**config.mk**
```make
export PLATFORM = asap7
export DESIGN_NAME = nexus_share_filter
export DESIGN_NICKNAME = d
export VERILOG_FILES = /design/src/rtl/nexus_pkg.sv /design/src/rtl/share_fifo.sv /design/src/rtl/nexus_share_filter.sv
export SDC_FILE = /design/constraint.sdc
export NUM_CORES = 1
export LEC_CHECK = 0
export BUFFER_PORTS_ARGS = -buffer_cell BUFx2_ASAP7_75t_R
export CORE_UTILIZATION = 60
export CORNER = WC
export CTS_BUF_LIST = BUFx8_ASAP7_75t_R
export CTS_CLUSTER_SIZE = 8
export DETAILED_ROUTE_END_ITERATION = 16
export PLACE_DENSITY = 0.88
export SYNTH_ARGS = -nofsm -noshare
export SYNTH_HDL_FRONTEND = slang
export SYNTH_SLANG_ARGS = --single-unit
export TNS_END_PERCENT = 50
```
**constraint.sdc**
```tcl
# times in ps, capacitances in fF
create_clock -name clk -period 1170 [get_ports clk]
set_input_delay 175.5 -clock clk [delete_from_list [all_inputs] [get_ports clk]]
set_output_delay 175.5 -clock clk [all_outputs]
set_load 5 [all_outputs]
```
**src/rtl/nexus_pkg.sv**
```systemverilog
// nexus_pkg: shared constants and types for the SK1024 share filter.
//   - Stage constants of the upstream Skein/Keccak pipeline and the derived default
//     pipeline latency (nonce in -> Keccak output qword).
//   - filt_state_t: share filter FSM states.
//   - nonce_t: 64-bit nonce.
package nexus_pkg;

    localparam int unsigned SKEIN_RND_STAGES  = 4;
    localparam int unsigned SKEIN_KEY_STAGES  = 2;
    localparam int unsigned SKEIN_ROUNDS      = 20;
    localparam int unsigned SKEIN_KEY_INJ     = 21;
    localparam int unsigned KECCAK_RND_STAGES = 2;
    localparam int unsigned KECCAK_ROUNDS     = 24;

    // One Skein block: 20 rounds x 4 stages + 21 key injections x 2 stages = 122 cycles.
    localparam int unsigned SKEIN_LATENCY =
        SKEIN_ROUNDS * SKEIN_RND_STAGES + SKEIN_KEY_INJ * SKEIN_KEY_STAGES;
    // One Keccak permutation: 24 rounds x 2 stages = 48 cycles.
    localparam int unsigned KECCAK_LATENCY = KECCAK_ROUNDS * KECCAK_RND_STAGES;

    // Two Skein blocks followed by three Keccak permutations: 388 cycles.
    localparam int unsigned PIPE_LATENCY_DEFAULT = 2 * SKEIN_LATENCY + 3 * KECCAK_LATENCY;

    typedef logic [63:0] nonce_t;

    typedef enum logic [1:0] {
        IDLE,
        FILL,
        CHECK
    } filt_state_t;

endpackage

```
**src/rtl/share_fifo.sv**
```systemverilog
// share_fifo: small synchronous FIFO with a registered head word.
//   clk_i      - clock
//   rst_ni     - asynchronous active-low reset, clears everything
//   flush_i    - synchronous flush; empties the FIFO, overrides push and pop
//   push_i     - write request for wdata_i
//   wdata_i    - data to write
//   pop_i      - consumer accepts the head (ignored while empty)
//   rdata_o    - head of the FIFO (registered)
//   valid_o    - FIFO non-empty
//   accept_o   - push_i was taken this cycle (not full, or full with a pop)
module share_fifo #(
    parameter int unsigned Width = 64,
    parameter int unsigned Depth = 8
) (
    input  logic             clk_i,
    input  logic             rst_ni,
    input  logic             flush_i,
    input  logic             push_i,
    input  logic [Width-1:0] wdata_i,
    input  logic             pop_i,
    output logic [Width-1:0] rdata_o,
    output logic             valid_o,
    output logic             accept_o
);

    localparam int unsigned AW = $clog2(Depth);

    logic [Width-1:0] mem_q [Depth];
    logic [AW-1:0]    wptr_q, wptr_d;
    logic [AW-1:0]    rptr_q, rptr_d;
    logic [AW-1:0]    rptr_nxt;
    logic [AW:0]      cnt_q, cnt_d;
    logic [Width-1:0] head_q, head_d;
    logic             empty, full, do_pop, do_push;

    assign empty    = (cnt_q == '0);
    assign full     = (cnt_q == (AW + 1)'(Depth));
    assign do_pop   = pop_i && !empty;
    // A full FIFO still takes a push when the head leaves in the same cycle.
    assign do_push  = push_i && (!full || do_pop);
    assign rptr_nxt = rptr_q + AW'(1);

    always_comb begin
        wptr_d = wptr_q;
        rptr_d = rptr_q;
        cnt_d  = cnt_q;
        head_d = head_q;
        if (flush_i) begin
            wptr_d = '0;
            rptr_d = '0;
            cnt_d  = '0;
            head_d = '0;
        end else begin
            if (do_push) wptr_d = wptr_q + AW'(1);
            if (do_pop)  rptr_d = rptr_nxt;
            case ({do_push, do_pop})
                2'b10:   cnt_d = cnt_q + (AW + 1)'(1);
                2'b01:   cnt_d = cnt_q - (AW + 1)'(1);
                default: cnt_d = cnt_q;
            endcase
            // Head tracks the oldest entry; a write into an empty (or emptying) FIFO
            // bypasses the array so the head is valid the cycle after the push.
            if (empty && do_push) begin
                head_d = wdata_i;
            end else if (do_pop) begin
                if (cnt_q >= (AW + 1)'(2)) begin
                    head_d = mem_q[rptr_nxt];
                end else if (do_push) begin
                    head_d = wdata_i;
                end
            end
        end
    end

    always_ff @(posedge clk_i or negedge rst_ni) begin
        if (!rst_ni) begin
            wptr_q <= '0;
            rptr_q <= '0;
            cnt_q  <= '0;
            head_q <= '0;
            for (int i = 0; i < int'(Depth); i++) mem_q[i] <= '0;
        end else begin
            wptr_q <= wptr_d;
            rptr_q <= rptr_d;
            cnt_q  <= cnt_d;
            head_q <= head_d;
            if (do_push && !flush_i) mem_q[wptr_q] <= wdata_i;
        end
    end

    assign rdata_o  = head_q;
    assign valid_o  = !empty;
    assign accept_o = do_push && !flush_i;

endmodule

```
**src/rtl/nexus_share_filter.sv**
```systemverilog
// nexus_share_filter: matches Keccak output qwords against a share target and queues
// the nonces that produced them.
//   clk, nHashRst          - clock, asynchronous active-low reset
//   work_load, work_nonce  - new work strobe and its base nonce
//   target                 - share target, latched on work_load (hit: qword <= target)
//   hash_qword             - Keccak output qword, one per cycle once the pipe is full
//   nonce_out, nonce_valid,
//   nonce_ready            - winning-nonce FIFO head with valid/ready handshake
//   busy                   - pipeline filling after a work load
//   overflow               - sticky: a hit was dropped on a full FIFO
//   hit_count              - saturating count of accepted hits since the last load
module nexus_share_filter
    import nexus_pkg::*;
#(
    parameter int unsigned PIPE_LATENCY = PIPE_LATENCY_DEFAULT,
    parameter int unsigned FIFO_DEPTH   = 8
) (
    input  logic        clk,
    input  logic        nHashRst,
    input  logic        work_load,
    input  logic [63:0] work_nonce,
    input  logic [63:0] target,
    input  logic [63:0] hash_qword,
    output logic [63:0] nonce_out,
    output logic        nonce_valid,
    input  logic        nonce_ready,
    output logic        busy,
    output logic        overflow,
    output logic [31:0] hit_count
);

    localparam int unsigned CntW = (PIPE_LATENCY > 1) ? $clog2(PIPE_LATENCY) : 1;

    filt_state_t     state_q;
    logic [CntW-1:0] fill_cnt_q;
    nonce_t          cur_nonce_q;
    logic [63:0]     tgt_q;
    logic            overflow_q;
    logic [31:0]     hit_count_q;

    logic hit, push_req, push_acc;

    assign hit = (state_q == CHECK) && (hash_qword <= tgt_q);
    // A new load makes any in-flight hit stale.
    assign push_req = hit && !work_load;

    always_ff @(posedge clk or negedge nHashRst) begin
        if (!nHashRst) begin
            state_q     <= IDLE;
            fill_cnt_q  <= '0;
            cur_nonce_q <= '0;
            tgt_q       <= '0;
            overflow_q  <= 1'b0;
            hit_count_q <= '0;
        end else if (work_load) begin
            state_q     <= FILL;
            fill_cnt_q  <= '0;
            cur_nonce_q <= work_nonce;
            tgt_q       <= target;
            overflow_q  <= 1'b0;
            hit_count_q <= '0;
        end else begin
            unique case (state_q)
                IDLE: ;
                FILL: begin
                    fill_cnt_q <= fill_cnt_q + CntW'(1);
                    if (fill_cnt_q == CntW'(PIPE_LATENCY - 1)) state_q <= CHECK;
                end
                CHECK: begin
                    cur_nonce_q <= cur_nonce_q + 64'd1;
                    if (push_req && !push_acc) overflow_q <= 1'b1;
                    if (push_acc && (hit_count_q != 32'hFFFF_FFFF)) begin
                        hit_count_q <= hit_count_q + 32'd1;
                    end
                end
                default: state_q <= IDLE;
            endcase
        end
    end

    share_fifo #(
        .Width (64),
        .Depth (FIFO_DEPTH)
    ) u_fifo (
        .clk_i    (clk),
        .rst_ni   (nHashRst),
        .flush_i  (work_load),
        .push_i   (push_req),
        .wdata_i  (cur_nonce_q),
        .pop_i    (nonce_ready),
        .rdata_o  (nonce_out),
        .valid_o  (nonce_valid),
        .accept_o (push_acc)
    );

    assign busy      = (state_q == FILL);
    assign overflow  = overflow_q;
    assign hit_count = hit_count_q;

endmodule
```
# Yosys cells after proc, flatten, opt, wreduce, memory -nomap -nowiden
# Cells that the tools add are included.
# word_totals
in_bits,196
reg_bits,758
out_inout_bits,99
elab_cells,101
# classes
eq_ne,9
reduce_logical,30
bitwise,2
n_mux,30
n_lt_le_gt_ge,5
addsub,7
# ops
operator,count
$mux 64,10
$bwmux 512,1
$bmux 64 s3,1
$demux 64 s3,1
$mux 32,3
$add 64x1->64 const B,1
$le 64x64->1,1
$add 32x1->32 const B,1
$ne 32x32->1 const B,1
$mux 9,2
$mux 3,4
$reduce_bool 2->1,6
$add 9x1->9 const B,1
$eq 9x9->1 const B,1
$logic_and 1x1->1,9
$ge 4x4->1 const B,2
$not 3->4,2
$pmux 4 s2,1
$reduce_and 2->1,4
$add 3x1->3 const B,2
$reduce_bool 3->1,2
$add 4x1->4 const B,1
$eq 2x1->1 const B,2
$eq 2x2->1 const B,2
other kinds (16),22

# Longest topological paths before layout
# Gate-level depths: netlist of the first run.
# logic_depth
depth_word,11
depth_mapped,13
mapped_depth_nobuf,10

# Hierarchy
# Synthesis of the first run repeated with hierarchy kept, for this count alone.
# hier_totals
hier_cells,3766
area_unflattened_um2,577.018
# by_module_without_submodules
module,instances,seq_area_each_um2,area_each_um2,cells_each
share_fifo,1,222.141,427.019,2721
nexus_share_filter,1,65.202,149.999,1045

# Worst setup path before layout of the first run
# No wires, ideal clock.
# synth_timing
kind,register to register
start,register cur_nonce_q[0]
end,register cur_nonce_q[60]
setup_time_ps,34.0
period_less_slack_ps,813.1
required_ps,1136.0
t_arrival_ps,779.1
stages_incl_launch_ff,12
path_buffers,1
path_slack_ps,356.9
cell_sequence,DFFASRHQNx1 > OR4x1 > OR5x1 > OR5x1 > OR5x1 > OR4x1 > OR5x1 > BUFx3 > OR4x1 > AO221x1 > INVx1 > AO21x2
# synth_via
elab_chain_len,3
# synth_rtl
item,line,text
start: declaration,nexus_share_filter.sv:36,nonce_t cur_nonce_q;
start signal: assignment,nexus_share_filter.sv:58,cur_nonce_q <= work_nonce;
start signal: assignment,nexus_share_filter.sv:70,cur_nonce_q <= cur_nonce_q + 64'd1;
$add 64x1->64,nexus_share_filter.sv:70,
$mux 64,nexus_share_filter.sv:63,unique case (state_q)
$mux 64,nexus_share_filter.sv:55,end else if (work_load) begin
# Every way passes these cells. The select of a mux whose other input is x is not followed.
# A chain may end at the register's enable or synchronous reset.

# Worst setup path in the final report of the first run
# layout_timing
start,register cur_nonce_q[0]
end,register cur_nonce_q[59]
# The elaborated chain is that of the path after synthesis.

==> flow_summary.toml, run 1 <==
[run]
drv_cap = 0

[placed_design]
io_buffers = 294
dp.cells = 4904
dp_hpwl_um = 8870
globalplace.congestion = 0.587

[critical_path]
cpMaxStageDelayCell = "DFFASRHQNx1"
required_ps = 1277
critPathCaptureType = "register"
arrival_ps = 1054
crit_type = "register to register"
ff2ff_path_depth = 10
worst_setup_path_start_kind = "register"
crit_family = "simple AND/OR/NAND/NOR gates"
crit_buf_inv = 0
max_stage_delay_ps = 153
crit_fanout = 13
path_depth = 10
path_cells = "OR4x1 > OR5x1 > OR5x1 > OR5x1 > OR4x1 > OR5x1 > OR3x1 > OAI21x1 > AND3x1 > AO21x2"
cpMostUsedCell = "OR5x1"

[synth]
synthTopCellsByArea = "DFFASRHQNx1 (49%), AOI21x1 (9.4%), AND2x2 (8.2%)"
synthXorXnorAreaFrac = 0.0235
yosys_warnings = 1
async_reset_ff_frac = 1.00
yosysSeqAreaShare = 0.491
synth_top_area_cell = "DFFASRHQNx1"
synth_compound_gate_area_share = 0.264
synthSimpleGateAreaFrac = 0.164
syn_area_per_cell_um2 = 0.153
synth_comb_area_leader = "compound AO/OA/AOI/OAI gates"
syn_inst = 3830
synthAdderAreaFrac = 0.00179
synth_area_um2 = 586
yosysUniqueCellTypes = 37
synth_top_cell_area_share = 0.491
ys_seq_elements = 758
synth-main-ff-cell = "DFFASRHQNx1"

[finish]
layoutNonFillerInstCount = 5024
n_antenna_cell = 0
drive_gt1_frac = 0.309
layout.nets = 4921
area_delta_synth_final_pct = 11.2
most-common-layout-cells = "DFFASRHQNx1 (758), TIEHIx1 (758), AND2x2 (547)"

[global_routing]
grt_max_degree = 78
grt_pass1_wl_um = 21300
track_usage = 0.150
gr-total-overflow = 0
grt_pass1_vias = 38100

[clock_network]
cts_setup_buffers = 0
clockBufferDepth = 3
htreeDepth = 3
cts.repair.resized = 0
postCtsHoldBufs = 0
clk-insertion-delay-late_ps = 144
clk_pin_slew_ps = 19
cts_root_buffer = "BUFx8"
cts_buffers = 105
cts_tree = "built"
clock_sinks = 758

[timing]
finalSetupViolCount = 0
fin_crit_ps = 947
hold_violations = 0
finClkSkew_ps = 13.7
fin_tns_setup_ps = 0
finalHoldWorstSlack_ps = 53.5
max_freq_mhz = 1060
period_share = 0.809
max_slew.worst_pin.slew_ps = 306
drv_slew = 0
slew_headroom = 0.0448
rsz0062_at_grt = "no"

[min_path]
hold_class = "input pin to asynchronous set/reset pin"

[floorplanning]
fp.dieArea_mm2 = 0.00111
rows = 115
io_pins = 295
core_um2 = 969
die_h_um = 33.2
die_x_um = 33.2
start_util = 0.604

[outcome]
outcome = "finished, final reports clean"

[drt]
m2_length_um = 3920
remaining_drc_errors = 0
num_vias = 41700
ant_nets = 0
wl_per_cell_um = 2.78
dr.pass1.iters = 5
dr_wl_m3_um = 6970
wl_m4_um = 2660
vias_per_cell = 8.29
wirelength_um = 14000
drt_iter0_markers = 1054

[pwr]
ir_worst_vdd_mv = 1.79
p_total_mw = 1.64
p_leak_nw = 6990
p_per_area_mw_per_mm2 = 2520
layout make-up:
type / instances / area, µm²
Fill cell: 4648 / 318
Tap cell: 288 / 8.40
Sequential cell: 758 / 287
Clock inverter: 11 / 0.714
Tie cell: 758 / 33.2
Inverter: 187 / 8.25
Clock buffer: 107 / 18.7
Timing Repair Buffer: 372 / 29.3
Multi-Input combinational cell: 2543 / 265
state kept, by name, indices dropped and copies added (netlist names):
register	flops
cur_nonce_q	64
fill_cnt_q	9
hit_count	32
overflow	1
state_q	2
tgt_q	64
u_fifo.cnt_q	4
u_fifo.mem_q	512
u_fifo.rdata_o	64
u_fifo.rptr_q	3
u_fifo.wptr_q	3
per-stage QoR:
step                utilization  setup slack (ps)  instance area, µm²
global placement          0.652               240                 631
CTS                       0.672               233                 651
global route              0.672               207                 651
detailed placement        0.652               232                 631
floorplan                     -               357                 619
finish                    0.672               223                 651
kinds of logic after synthesis:
kind of cell / Yosys count
DFF: 758
other: 1
adders and majority gates: 8
AOI/OAI and AO/OA: 1373
buffers and inverters: 528
xor gates and xnor gates: 86
and+or+nand+nor: 1076
path summary, 6_finish.rpt:
| kind | from | end | slack (ps) |
|---|---|---|---|
| setup / recovery | cur_nonce_q[0] | cur_nonce_q[59] | 223 |
| hold / removal | nHashRst | u_fifo.mem_q[219] | 54 |
| setup reg to reg | cur_nonce_q[0] | cur_nonce_q[59] | 223 |
| hold reg to reg | u_fifo.mem_q[393] | u_fifo.mem_q[393] | 81 |
| max in group asynchronous | nHashRst | u_fifo.mem_q[247] | 751 |
| min in group clk | work_nonce[1] | cur_nonce_q[1] | 62 |
synth_stat cells (2+ instances only):
library cell,count
OR4x1,35
AND2x2,547
AO32x1,5
OAI21x1,61
AOI211x1,8
BUFx2,340
AND4x1,19
AO221x1,41
AND3x1,93
OA21x2,194
AOI21x1,470
NOR3x1,6
OR5x1,13
INVx1,187
MAJx2,8
OA211x2,85
AO22x1,129
NAND3x1,2
OAI22x1,26
XNOR2x2,25
DFFASRHQNx1,758
AO211x2,4
NOR2x1,115
NAND2x1,121
OA222x2,25
OR2x2,23
AO21x1,319
AND5x1,6
XOR2x2,61
AO21x2,2
OR3x1,96
report_power, final:
group | internal [mW] | switching [mW] | total [mW]
combinational | 0.282 | 0.336 | 0.622
sequential | 0.533 | 0.0335 | 0.569
clock | 0.243 | 0.207 | 0.450
total | 1.06 | 0.577 | 1.64
routing by layer:
metal / track usage / vias up / share of wire
M1: - / 14200 / -
M6: 0 / 2 / 0
M7: 0.000602 / - / 0.00036
M5: 0.0310 / 4 / 0.029
M2: 0.342 / 22900 / 0.28
M4: 0.0556 / 414 / 0.19
M3: 0.310 / 4151 / 0.50
No activity file was read; power rests on OpenSTA's default activity.
==> run 2, diff against run 1 <==
==> constraint.sdc (replaced) <==
# times in ps, capacitances in fF
create_clock -name clk -period 970 [get_ports clk]
set_input_delay 145.5 -clock clk [delete_from_list [all_inputs] [get_ports clk]]
set_output_delay 145.5 -clock clk [all_outputs]
set_load 5 [all_outputs]
==> flow_summary.toml, run 2 (same netlist as run 1, synthesis figures left out) <==
[timing]
slew_headroom = 0.122
finClkSkew_ps = 12.7
period_share = 0.898
drv_slew = 0
hold_violations = 0
max_freq_mhz = 1150
fin_crit_ps = 871
finalSetupViolCount = 0
max_slew.worst_pin.slew_ps = 281
fin_tns_setup_ps = 0
rsz0062_at_grt = "no"

[drt]
remaining_drc_errors = 0
dr.pass1.iters = 4
drt_iter0_markers = 1134
wirelength_um = 13900
vias_per_cell = 8.33
wl_per_cell_um = 2.75
ant_nets = 0
num_vias = 42100

[critical_path]
required_ps = 1076
path_cells = "OR4x1 > OR5x1 > OR5x1 > OR5x1 > OR4x1 > OR5x1 > OR4x1 > AO221x1 > INVx1 > AO21x2"
crit_fanout = 7
max_stage_delay_ps = 128
cpMaxStageDelayCell = "OR5x1"
cpMostUsedCell = "OR5x1"
critPathCaptureType = "register"
worst_setup_path_start_kind = "register"
crit_type = "register to register"
arrival_ps = 977

[finish]
fin_util = 0.675
drive_gt1_frac = 0.314
fillCellCount = 4530
area_delta_synth_final_pct = 11.6
n_antenna_cell = 0
layout.nets = 4950
most-common-layout-cells = "DFFASRHQNx1 (758), TIEHIx1 (758), AND2x2 (547)"
layoutNonFillerInstCount = 5052
largest_register_ffs = 512
largest-register = "u_fifo.mem_q"

[clock_network]
cts_setup_buffers = 0
cts_buffers = 105
cts_root_buffer = "BUFx8"
cts_tree = "built"
clk-insertion-delay-late_ps = 142
postCtsHoldBufs = 0
htreeDepth = 3
cts.repair.resized = 0
clk_pin_slew_ps = 21
clock_sinks = 758
clockBufferDepth = 3

[floorplanning]
core_um2 = 969
die_x_um = 33.2
fp.dieArea_mm2 = 0.00111
io_pins = 295
rows = 115
die_h_um = 33.2
start_util = 0.604

[global_routing]
track_usage = 0.149
grt_pass1_vias = 38000
grt_max_degree = 109
grt_pass1_wl_um = 21200
gr-total-overflow = 0

[placed_design]
io_buffers = 294
globalplace.congestion = 0.586
dp.cells = 4935
dp_hpwl_um = 8790

[pwr]
p_leak_nw = 7020
ir_worst_vdd_mv = 1.83
p_total_mw = 1.98
p_per_area_mw_per_mm2 = 3030

[min_path]
hold_class = "input pin to asynchronous set/reset pin"

[run]
drv_cap = 0

[outcome]
outcome = "finished, final reports clean"
-- run 2: cell count changes in the layout (fill, tap and decap cells not counted), sizes merged --
cell	previous run	this run
INV	198	196
BUF	479	509
-- run 2: critical path, delay by kind of cell, from the launching register on --
kind                   cells  cell delay, ps
AND/OR/NAND/NOR            7             650
flip-flops                 1              95
AO/OA/AOI/OAI              2              70
buffers and inverters      1              15
-- run 2: power by group --
group / internal (mW) / switching (mW)
sequential: 0.643 / 0.0350
combinational: 0.342 / 0.412
clock: 0.296 / 0.249
total: 1.28 / 0.695
-- run 2: layout make-up --
cell class,count,area (µm²),share of cell area
Tie cell,758,33.2,0.0507
Inverter,187,8.25,0.0126
Clock buffer,108,18.9,0.0289
Timing Repair Buffer,401,31.7,0.0485
Sequential cell,758,287,0.440
Multi-Input combinational cell,2543,265,0.406
Tap cell,288,8.40,0.0128
Clock inverter,9,0.656,0.00100
-- run 2: final timing paths --
| kind | from | depth (start not counted) | slack, ps | end |
|---|---|---|---|---|
| hold / removal | nHashRst | 1 | 13 | cur_nonce_q[24] |
| min in group clk | work_nonce[23] | 2 | 32 | cur_nonce_q[23] |
| hold reg to reg | u_fifo.mem_q[437] | 1 | 82 | u_fifo.mem_q[437] |
| setup reg to reg | cur_nonce_q[5] | 10 | 99 | cur_nonce_q[60] |
| setup / recovery | cur_nonce_q[5] | 10 | 99 | cur_nonce_q[60] |
| max in group asynchronous | nHashRst | 3 | 655 | tgt_q[25] |
-- run 2: through the flow --
| step | area (µm²) | hold slack, ps | worst slack [ps] |
|---|---|---|---|
| floorplan | 619 | 77.9 | 157 |
| global route | 654 | 7.40 | 85.1 |
| CTS | 654 | 9.91 | 111 |
| global placement | 634 | 80.5 | 99.1 |
| finish | 654 | 13.3 | 98.8 |
| detailed placement | 634 | 81.4 | 88.3 |
-- run 2: metal layers --
layer,GRT usage,up-vias,wire length [µm]
M7,0,-,0
M3,0.306,4346,6900
M2,0.347,23100,3950
M5,0.0275,13,393
M6,0,0,27
M1,-,14200,-
M4,0.0522,430,2600
